--- src/rtl/param_entry_ctrl.sv ---
// Keyboard entry sequencer for alarm thresholds: decodes select/digit/enter/cancel
// key strobes and holds the committed thresholds for the alarm comparators.
//
// state | meaning
// IDLE  | no entry in progress, timer held at 0
// SEL_H | H seen, waiting for A (smoke alert) or P (smoke danger)
// SEL_G | G seen, waiting for A (gas alert)
// DIG   | collecting decimal digits for the selected target
module param_entry_ctrl #(
   parameter int DW          = 8,
   parameter int MAX_DIGITS  = 2,
   parameter int TIMEOUT_CYC = 100000000,
   parameter int TEMP_DEF    = 30,
   parameter int SMK_A_DEF   = 40,
   parameter int SMK_P_DEF   = 70,
   parameter int GAS_A_DEF   = 50
) (
   input  logic          CLK,
   input  logic          reset,
   input  logic          key_tick,
   input  logic [7:0]    key_code,
   output logic [DW-1:0] temp_thr,
   output logic [DW-1:0] smoke_alert_thr,
   output logic [DW-1:0] smoke_danger_thr,
   output logic [DW-1:0] gas_alert_thr,
   output logic          cfg_update,
   output logic          entry_busy,
   output logic          entry_err
);

   localparam int AW = $clog2(10**MAX_DIGITS);
   localparam int CW = $clog2(MAX_DIGITS + 1);
   localparam int TW = $clog2(TIMEOUT_CYC + 1);

   typedef enum logic [1:0] {IDLE, SEL_H, SEL_G, DIG} state_t;
   typedef enum logic [1:0] {TGT_TEMP, TGT_SMK_A, TGT_SMK_P, TGT_GAS_A} tgt_t;

   state_t        state, state_n;
   tgt_t          tgt, tgt_n;
   logic [AW-1:0] acc, acc_n;
   logic [CW-1:0] cnt, cnt_n;
   logic [TW-1:0] timer, timer_n;
   logic [DW-1:0] temp_n, smk_a_n, smk_p_n, gas_a_n;
   logic          upd_n, err_n, expired;

   logic          is_dig, is_h, is_g, is_a, is_p, is_ent, is_r;
   logic [3:0]    dval;

   always_comb begin
      is_dig = 1'b1;
      dval   = 4'd0;
      case (key_code)
         8'h16:   dval = 4'd1;
         8'h1E:   dval = 4'd2;
         8'h26:   dval = 4'd3;
         8'h25:   dval = 4'd4;
         8'h2E:   dval = 4'd5;
         8'h36:   dval = 4'd6;
         8'h3D:   dval = 4'd7;
         8'h3E:   dval = 4'd8;
         8'h46:   dval = 4'd9;
         8'h45:   dval = 4'd0;
         default: is_dig = 1'b0;
      endcase
      is_h   = (key_code == 8'h33);
      is_a   = (key_code == 8'h1C);
      is_p   = (key_code == 8'h4D);
      is_g   = (key_code == 8'h34);
      is_ent = (key_code == 8'h5A);
      is_r   = (key_code == 8'h2D);
   end

   always_ff @(posedge CLK or negedge reset) begin
      if (!reset) begin
         state            <= IDLE;
         tgt              <= TGT_TEMP;
         acc              <= '0;
         cnt              <= '0;
         timer            <= '0;
         temp_thr         <= DW'(TEMP_DEF);
         smoke_alert_thr  <= DW'(SMK_A_DEF);
         smoke_danger_thr <= DW'(SMK_P_DEF);
         gas_alert_thr    <= DW'(GAS_A_DEF);
         cfg_update       <= 1'b0;
         entry_err        <= 1'b0;
      end else begin
         state            <= state_n;
         tgt              <= tgt_n;
         acc              <= acc_n;
         cnt              <= cnt_n;
         timer            <= timer_n;
         temp_thr         <= temp_n;
         smoke_alert_thr  <= smk_a_n;
         smoke_danger_thr <= smk_p_n;
         gas_alert_thr    <= gas_a_n;
         cfg_update       <= upd_n;
         entry_err        <= err_n;
      end
   end

   always_comb begin
      state_n = state;
      tgt_n   = tgt;
      acc_n   = acc;
      cnt_n   = cnt;
      temp_n  = temp_thr;
      smk_a_n = smoke_alert_thr;
      smk_p_n = smoke_danger_thr;
      gas_a_n = gas_alert_thr;
      upd_n   = 1'b0;
      err_n   = 1'b0;
      // a key arriving in the expiry cycle suppresses the timeout
      expired = (state != IDLE) && !key_tick && (timer == TW'(TIMEOUT_CYC - 1));

      if (expired) begin
         state_n = IDLE;
         err_n   = 1'b1;
      end else if (key_tick) begin
         case (state)
            IDLE: begin
               if (is_dig) begin
                  state_n = DIG;
                  tgt_n   = TGT_TEMP;
                  acc_n   = AW'(dval);
                  cnt_n   = CW'(1);
               end else if (is_h) begin
                  state_n = SEL_H;
               end else if (is_g) begin
                  state_n = SEL_G;
               end
            end
            SEL_H: begin
               if (is_a || is_p) begin
                  state_n = DIG;
                  if (is_a) tgt_n = TGT_SMK_A;
                  else      tgt_n = TGT_SMK_P;
                  acc_n   = '0;
                  cnt_n   = '0;
               end else if (is_r) begin
                  state_n = IDLE;
               end else if (is_dig || is_g || is_h || is_ent) begin
                  state_n = IDLE;
                  err_n   = 1'b1;
               end
            end
            SEL_G: begin
               if (is_a) begin
                  state_n = DIG;
                  tgt_n   = TGT_GAS_A;
                  acc_n   = '0;
                  cnt_n   = '0;
               end else if (is_r) begin
                  state_n = IDLE;
               end else if (is_dig || is_h || is_g || is_p || is_ent) begin
                  state_n = IDLE;
                  err_n   = 1'b1;
               end
            end
            DIG: begin
               if (is_dig) begin
                  if (cnt < CW'(MAX_DIGITS)) begin
                     acc_n = acc * AW'(10) + AW'(dval);
                     cnt_n = cnt + CW'(1);
                  end else begin
                     state_n = IDLE;
                     err_n   = 1'b1;
                  end
               end else if (is_ent) begin
                  state_n = IDLE;
                  if (cnt != '0) begin
                     upd_n = 1'b1;
                     case (tgt)
                        TGT_TEMP:  temp_n  = DW'(acc);
                        TGT_SMK_A: smk_a_n = DW'(acc);
                        TGT_SMK_P: smk_p_n = DW'(acc);
                        default:   gas_a_n = DW'(acc);
                     endcase
                  end else begin
                     err_n = 1'b1;
                  end
               end else if (is_r) begin
                  state_n = IDLE;
               end else if (is_h || is_g || is_a || is_p) begin
                  state_n = IDLE;
                  err_n   = 1'b1;
               end
            end
            default: state_n = IDLE;
         endcase
      end

      if (state_n == IDLE || key_tick) timer_n = '0;
      else                             timer_n = timer + TW'(1);
   end

   assign entry_busy = (state != IDLE);

endmodule

--- config.mk ---
export PLATFORM = asap7
export DESIGN_NAME = param_entry_ctrl
export DESIGN_NICKNAME = d
export VERILOG_FILES = /design/src/rtl/param_entry_ctrl.sv
export SDC_FILE = /design/constraint.sdc
export NUM_CORES = 1
export LEC_CHECK = 0
export BUFFER_PORTS_ARGS = -buffer_cell BUFx2_ASAP7_75t_R
export CAP_MARGIN = 20
export CORE_ASPECT_RATIO = 1.5
export CORE_UTILIZATION = 60
export CORNER = WC
export CTS_CLUSTER_SIZE = 25
export DETAILED_ROUTE_END_ITERATION = 7
export PLACE_DENSITY = 0.93
export SYNTH_ARGS = -nofsm -noshare
export SYNTH_HDL_FRONTEND = slang
export SYNTH_SLANG_ARGS = --single-unit
--- constraint.sdc ---
# times in ps, capacitances in fF
create_clock -name CLK -period 760 [get_ports CLK]
set_clock_uncertainty 5 [all_clocks]
set_input_delay 228 -clock CLK [delete_from_list [all_inputs] [get_ports CLK]]
set_output_delay 228 -clock CLK [all_outputs]
set_load 1 [all_outputs]
==> run_results.csv, run 1 <==
group,metric,value,unit
sta,fmax,1510,MHz
grt,gr-total-overflow,0,
critical_path,critPathArrivalTime,718,ps
synth,ys_top_cells_by_area,"DFFASRHQNx1 45%, NAND2x1 6.4%, OA21x2 5.9%",
die,die-area,141,sq um
sta,tns,0,ps
die,num_rows,44,
cells_and_area,num_antenna_cells,0,
clock_tree,hold_buffers,0,
pwr,power_density,3080,nW/um^2
grt,grtUsageTotal,9.12,%
cells_and_area,syn_to_final_growth,16.3,%
clock_tree,cts_resized,0,
grt,grt_pass1_vias,3765,
clock_tree,cts_root_buf,"BUFx4",
sta,slew_viol_final,0,
synth,synthTopCellsByCount,"70 x DFFASRHQNx1, 55 x INVx1, 43 x NAND2x1",
synth,syn_area_per_cell,0.142,sq um
synth,yosysWarnings,1,
drt,drtPass1Iterations,3,
die,dieHeight,14.1,um
cells_and_area,post-route-util,71.5,%
die,die_width,10.1,um
drt,drtIter0Drc,87,
drt,postRouteAntennaNets,0,
sta,rsz0062_at_grt,"false",
status,status,"complete, no violations",
clock_tree,clk_path_buf_depth,2,
synth,ys_ff_latch,70,
drt,vias,3959,
synth,yosysTopAreaCellShare,45.5,%
critical_path,cp_max_fo,5,
clock_tree,cts_setup_buffers,0,
sta,fin_crit,660,ps
grt,grt_first_pass_wirelength,1.66,mm
critical_path,cp-end-kind,"flop",
grt,grt_max_degree,40,
synth,netlist_area,58.3,sq um
clock_tree,cts_buffers,9,
clock_tree,clkSlewWorstSetupHoldPaths,36,ps
clock_tree,clk_latency,91,ps
sta,hold_viol_final,0,
place,routabilityCongestion,0.560,
synth,synth.most_common_cell,"DFFASRHQNx1",
cells_and_area,drive_gt1_share,29.4,%
pwr,peakVddDrop,1110,uV
place,io_buffers,41,
critical_path,cp.required,817,ps
cells_and_area,fin_nets,533,
sta,worst_pin_slew,201,ps
sta,period_share,86.9,%
job,drv_cap,0,
sta,setup_viol,0,
synth,ys_seq_area_share,45.5,%
clock_tree,clock-sinks,70,
synth,postSynthCellCount,411,
place,hpwlAfterDp,767,um
critical_path,crit_type,"reg -> reg",
drt,vias_per_cell,6.47,
drt,wirelength,1.00,mm
worst_hold_path,hold_path.class,"reg -> reg",
die,ios,46,
synth,synth_top_cell_by_area,"DFFASRHQNx1",
drt,drc_errors,0,
clock_tree,cts_max_level,3,
sta,maxSlewHeadroom,37.1,%
critical_path,worstSetupStartpointType,"flop",
clock_tree,cts_tree,"done",
synth,yosys_most_used_dff,"DFFASRHQNx1",
synth,synth.distinct_cells,33,
die,coreArea,94.9,sq um
drt,routedWlPerCell,1.63,um
synth,ys_async_sr_fraction,100,%
die,initial_core_util,61.4,%
pwr,p_leak,707,nW
[kinds of logic after synthesis]
group,after synthesis,share of synthesized area (%)
other,2,0.150
AND/OR/NAND/NOR,147,23.1
buffers and inverters,83,7.62
flip-flops,70,45.5
adder cells (fa/ha/maj),4,1.27
AO/OA/AOI/OAI,84,16.6
XOR/XNOR,21,5.80
[where the power goes]
group / leakage (nW) / switching, mW / internal, mW
Clock: 32.5 / 0.0308 / 0.0315
Combinational: 537 / 0.0314 / 0.0330
Sequential: 137 / 0.0178 / 0.0638
[layout by cell type, fill, tap and decap left out, drive strengths merged, types with 12 or more instances in the layout]
master and instances:
TIEHI 70, DFFASRHQN 70, BUF 66, AND3 28
NAND2 43, INV 58, AND2 18, AOI21 14
OA21 34, OR3 12
[registers in the layout (all words and copies together) (netlist names)]
signal and cells:
timer 27, cnt 2, smoke_alert_thr 7, smoke_danger_thr 7, cfg_update 1, state 2, acc 7, temp_thr 7
gas_alert_thr 7, entry_err 1, tgt 2
[layout make-up]
type / count / area (sq um)
Timing Repair Buffer: 53 / 3.97
Inverter: 55 / 2.41
Clock buffer: 13 / 1.57
Multi-Input combinational cell: 256 / 27.3
Tap cell: 88 / 2.57
Clock inverter: 3 / 0.292
Fill cell: 443 / 27.1
Tie cell: 74 / 3.24
Sequential cell: 70 / 26.5
[through the flow]
step / total power [mW] / area, sq um / setup WS [ps] / hold WS [ps] / cells
floorplan: 0.141 / 61.5 / 59.8 / 84.1 / 483
global placement: 0.146 / 66.0 / 34.3 / 87.8 / 596
detailed placement: 0.148 / 66.0 / 20.8 / 91.9 / 596
CTS: 0.209 / 67.8 / 99.1 / 91.7 / 612
global route: 0.216 / 67.8 / 83.0 / 95.8 / 612
finish: 0.209 / 67.8 / 99.6 / 91.7 / 612
[metal layers]
metal | track usage [%] | vias up | wire [um]
M1 | - | 1492 | -
M2 | 16.5 | 2206 | 300
M3 | 21.7 | 216 | 581
M4 | 2.82 | 45 | 84
M5 | 2.85 | 0 | 32
M6 | 0 | 0 | 0
M7 | 0 | - | 0
[worst paths after layout]
kind	startpoint	to	slack [ps]	depth (start not counted)
setup / recovery	timer[0]$_DFF_PN0_	timer[25]$_DFF_PN0_	100	8
hold / removal	tgt[1]$_DFFE_PN0P_	tgt[1]$_DFFE_PN0P_	92	1
setup reg to reg	timer[0]$_DFF_PN0_	timer[25]$_DFF_PN0_	100	8
hold reg to reg	tgt[1]$_DFFE_PN0P_	tgt[1]$_DFFE_PN0P_	92	1
max in group asynchronous	reset	smoke_danger_thr[6]$_DFFE_PN1P_	436	2
min in group asynchronous	reset	timer[23]$_DFF_PN0_	156	1
[critical path, stage by stage, from the launching register on]
cell         delay (ps)
DFFASRHQNx1         121
OR4x1                71
OR2x2                47
OR5x1                93
OR4x1                83
OR3x1                71
OR3x1                59
XOR2x2               53
AND2x2               28
(Power assumes the default switching activity.)
==> run 2, diff against run 1 <==
- PLACE_DENSITY: 0.93 -> 0.85
==> run_results.csv, run 2 (synthesis gave the netlist of run 1 again) <==
group,metric,value,unit
clock_tree,clkSlewWorstSetupHoldPaths,34,ps
status,status,"complete, no violations",
sta,fin_crit,672,ps
cells_and_area,regMostFlops,"timer",
sta,setup_slack,88.0,ps
sta,hold_viol_final,0,
sta,period_share,88.4,%
sta,fmax,1490,MHz
clock_tree,cts_tree,"done",
clock_tree,clock-sinks,70,
critical_path,crit_start,"timer[4]$_DFF_PN0_",
job,drv_cap,0,
sta,hold_ws,89.2,ps
grt,grt_pass1_vias,3896,
place,pre_cts_ws,19.2,ps
worst_hold_path,hold_depth,1,
drt,wirelength,1.00,mm
critical_path,cp-end-kind,"flop",
cells_and_area,syn_to_final_growth,16.5,%
die,die_width,10.1,um
clock_tree,cts_max_level,3,
die,num_rows,44,
pwr,power,0.210,mW
critical_path,critPathArrivalTime,728,ps
die,dieHeight,14.1,um
clock_tree,cts_buffers,9,
worst_hold_path,hold_path.class,"reg -> reg",
drt,drc_errors,0,
grt,grt_max_degree,39,
cells_and_area,drive_gt1_share,29.7,%
critical_path,worstSetupStartpointType,"flop",
drt,vias,3988,
critical_path,r2r_setup_slack,88,ps
drt,drtIter0Drc,102,
cells_and_area,fill_cells,488,
sta,setup_viol,0,
critical_path,r2r-start,"timer[4]$_DFF_PN0_",
pwr,p_leak,709,nW
drt,vias_per_cell,6.50,
sta,worst_pin_slew,203,ps
die,coreArea,94.9,sq um
grt,grtUsageTotal,9.23,%
die,initial_core_util,61.4,%
pwr,peakVddDrop,1300,uV
clock_tree,cts_resized,0,
die,die-area,141,sq um
cells_and_area,largest_reg_flops,27,
critical_path,crit_type,"reg -> reg",
drt,routedWlPerCell,1.63,um
clock_tree,clk_latency,91,ps
die,ios,46,
drt,drtPass1Iterations,4,
cells_and_area,layout_common_cells,"70 x DFFASRHQNx1, 70 x TIEHIx1, 55 x INVx1, 55 x BUFx2, 43 x NAND2x1",
critical_path,ff2ff_path_depth,8,
clock_tree,cts_setup_buffers,0,
clock_tree,clk_path_buf_depth,2,
drt,postRouteAntennaNets,0,
worst_hold_path,min_from,"tgt[1]$_DFFE_PN0P_",
critical_path,cp_max_fo,5,
cells_and_area,fin_nets,535,
sta,rsz0062_at_grt,"false",
clock_tree,cts_root_buf,"BUFx4",
critical_path,cp.required,816,ps
pwr,power_density,3090,nW/um^2
place,routabilityCongestion,0.553,
place,io_buffers,41,
grt,grt_first_pass_wirelength,1.69,mm
sta,tns,0,ps
cells_and_area,num_antenna_cells,0,
grt,gr-total-overflow,0,
clock_tree,hold_buffers,0,
place,hpwlAfterDp,775,um
sta,maxSlewHeadroom,36.6,%
sta,slew_viol_final,0,
-- run 2: cell types whose count changed in the layout (fill, tap and decap cells not counted), sizes merged --
| cell | delta |
|---|---|
| INV | -2 |
| BUF | +4 |
-- run 2: report_power, final --
part	switching, mW	internal (mW)
sequential	0.0174	0.0639
combinational	0.0315	0.0331
clock	0.0288	0.0348
-- run 2: worst paths after layout --
| path | to |
|---|---|
| worst min register to register | tgt[1]$_DFFE_PN0P_ |
| worst max-delay path | timer[25]$_DFF_PN0_ |
| max in group asynchronous | timer[25]$_DFF_PN0_ |
| worst min-delay path | tgt[1]$_DFFE_PN0P_ |
| worst max register to register | timer[25]$_DFF_PN0_ |
| min in group asynchronous | acc[1]$_DFFE_PN0P_ |
-- run 2: per-stage QoR --
stage,std cells,cell area (sq um),utilization [%]
after global placement,598,66.0,69.6
after CTS,614,68.0,71.6
after floorplan,483,61.5,-
after global routing,614,68.0,71.6
after detailed placement,598,66.0,69.6
final,614,68.0,71.6
-- run 2: final cells by class --
type,count,area [sq um],area share (%)
clock buffer,15,1.82,2.68
multi-input combinational,256,27.3,40.1
timing repair buffer,55,4.04,5.94
sequential,70,26.5,39.0
clock inverter,1,0.102,0.150
inverter,55,2.41,3.54
tie,74,3.24,4.76
tap,88,2.57,3.78
-- run 2: worst max-delay path, cell delays in order, from the launching register on --
cell and delay (ps):
DFFASRHQNx1 118, OR4x1 74, OR2x2 48, OR5x1 95, OR4x1 85, OR3x1 72
OR3x1 60, XOR2x2 54, AND2x2 28
-- run 2: per-layer routing --
metal  vias up  track usage [%]  routed length [um]
M1        1498                -                   -
M2        2236             16.6                 304
M3         212             21.8                 581
M4          42             2.68                  77
M5           0             3.44                  37
M6           0                0                   0
M7           -                0                   0
==> run 3, diff against run 2 <==
- CORE_UTILIZATION: 60 -> 63
- PLACE_DENSITY: 0.85 -> 0.88
- clock period: 760 -> 820 ps (I/O delays scaled with it)
==> run_results.csv, run 3 (synthesis gave the netlist of run 1 again) <==
group,metric,value,unit
pwr,switching_share,38.8,%
cells_and_area,syn_to_final_growth,14.3,%
die,num_rows,43,
sta,period_share,85.2,%
clock_tree,clk_path_buf_depth,2,
worst_hold_path,hold_path.class,"reg -> reg",
place,io_buffers,41,
sta,fmax,1430,MHz
cells_and_area,layout_common_cells,"70 x DFFASRHQNx1, 70 x TIEHIx1, 55 x INVx1",
drt,wirelength,978,um
status,status,"complete, no violations",
sta,hold_viol_final,0,
sta,slew_viol_final,0,
grt,grt_max_degree,48,
drt,wl_m2,308,um
cells_and_area,multi_input_area,27.3,sq um
clock_tree,clk_latency,91,ps
sta,rsz0062_at_grt,"false",
drt,postRouteAntennaNets,0,
critical_path,ff2ff_path_depth,8,
critical_path,critPathArrivalTime,755,ps
pwr,internal_power,0.112,mW
grt,grt_first_pass_wirelength,1.66,mm
clock_tree,hold_buffers,0,
cells_and_area,drive_gt1_share,27.9,%
critical_path,cp-end-kind,"flop",
clock_tree,cts_tree,"done",
cells_and_area,fin_nets,523,
sta,worst_pin_slew,235,ps
die,coreArea,90.9,sq um
clock_tree,cts_setup_buffers,0,
cells_and_area,regMostFlops,"timer",
critical_path,cp_max_fo,6,
pwr,power,0.184,mW
pwr,power_density,2750,nW/um^2
cells_and_area,num_antenna_cells,0,
grt,grt_pass1_vias,3643,
place,hpwlAfterDp,754,um
pwr,power_frac_clock,26.4,%
drt,drc_errors,0,
sta,maxSlewHeadroom,26.4,%
clock_tree,cts_root_buf,"BUFx4",
pwr,peakVddDrop,976,uV
sta,setup_viol,0,
place,routabilityCongestion,0.552,
drt,drtIter0Drc,92,
clock_tree,cts_max_level,3,
cells_and_area,register_area,26.5,sq um
pwr,p_seq_share,41.3,%
die,initial_core_util,64.2,%
pwr,p_leak,680,nW
clock_tree,clock-sinks,70,
place,dpl_cell_area,65.2,sq um
die,dieHeight,13.8,um
drt,drtPass1Iterations,3,
drt,vias_per_cell,6.26,
cells_and_area,design_area,66.7,sq um
critical_path,cp.required,876,ps
grt,gr-total-overflow,0,
die,die_width,9.86,um
drt,vias,3749,
clock_tree,cts_buffers,9,
cells_and_area,largest_reg_flops,27,
drt,routedWlPerCell,1.63,um
critical_path,worstSetupStartpointType,"flop",
grt,grtUsageTotal,9.24,%
clock_tree,cts_resized,0,
sta,fin_crit,699,ps
cells_and_area,fill_cells,464,
pwr,switchingPower,0.0712,mW
job,drv_cap,0,
critical_path,crit_type,"reg -> reg",
cells_and_area,post-route-util,73.3,%
pwr,p_comb_share,32.3,%
clock_tree,clkSlewWorstSetupHoldPaths,34,ps
drt,dr_wl_m4,81,um
die,die-area,136,sq um
die,ios,46,
worst_hold_path,hold_depth,1,
drt,m3WireLength,554,um
sta,tns,0,ps
==> run 3: layer usage <==
layer  part of all wire (%)  vias up  global-route usage (%)
M6                        0        0                       0
M2                       31     2044                    17.9
M3                       57      195                    20.8
M7                        0        -                       0
M5                      3.5        0                    3.21
M1                        -     1472                       -
M4                      8.3       38                    2.92
==> run 3: path summary, 6_finish.rpt <==
path	startpoint	end	slack, ps
setup / recovery	timer[0]$_DFF_PN0_	timer[25]$_DFF_PN0_	121
hold / removal	tgt[1]$_DFFE_PN0P_	tgt[1]$_DFFE_PN0P_	91
setup reg to reg	timer[0]$_DFF_PN0_	timer[25]$_DFF_PN0_	121
hold reg to reg	tgt[1]$_DFFE_PN0P_	tgt[1]$_DFFE_PN0P_	91
max in group asynchronous	reset	timer[11]$_DFF_PN0_	427
min in group asynchronous	reset	temp_thr[0]$_DFFE_PN0P_	186
==> run 3: area by class of cell <==
class / count / area share, %
sequential: 70 / 39.8
timing repair buffer: 43 / 4.83
clock inverter: 3 / 0.372
tie: 74 / 4.86
inverter: 55 / 3.61
tap: 86 / 3.76
clock buffer: 12 / 1.86
multi-input combinational: 256 / 40.9
==> run 3: critical path: stages (launching register included) <==
cell,delay [ps]
DFFASRHQNx1,120
OR4x1,95
OR2x2,55
OR5x1,96
OR4x1,84
OR3x1,73
OR3x1,59
XOR2x2,53
AND2x2,28
==> run 3: power by group through the flow <==
stage	sequential (mW)	clock (mW)	combinational [mW]
after floorplan	0.0644	0	0.0667
after global placement	0.0773	0	0.0585
after detailed placement	0.0773	0	0.0593
after CTS	0.0759	0.0488	0.0595
after global routing	0.0766	0.0519	0.0628
final	0.0758	0.0484	0.0594
==> run 3: per-stage QoR <==
stage	instances	hold slack, ps	setup WS [ps]
5_1_grt	599	94.5	108
4_1_cts	599	90.1	122
6_report	599	91.1	121
3_3_place_gp	584	87.6	58.8
3_5_place_dp	584	90.8	44.3
2_1_floorplan	483	84.1	102
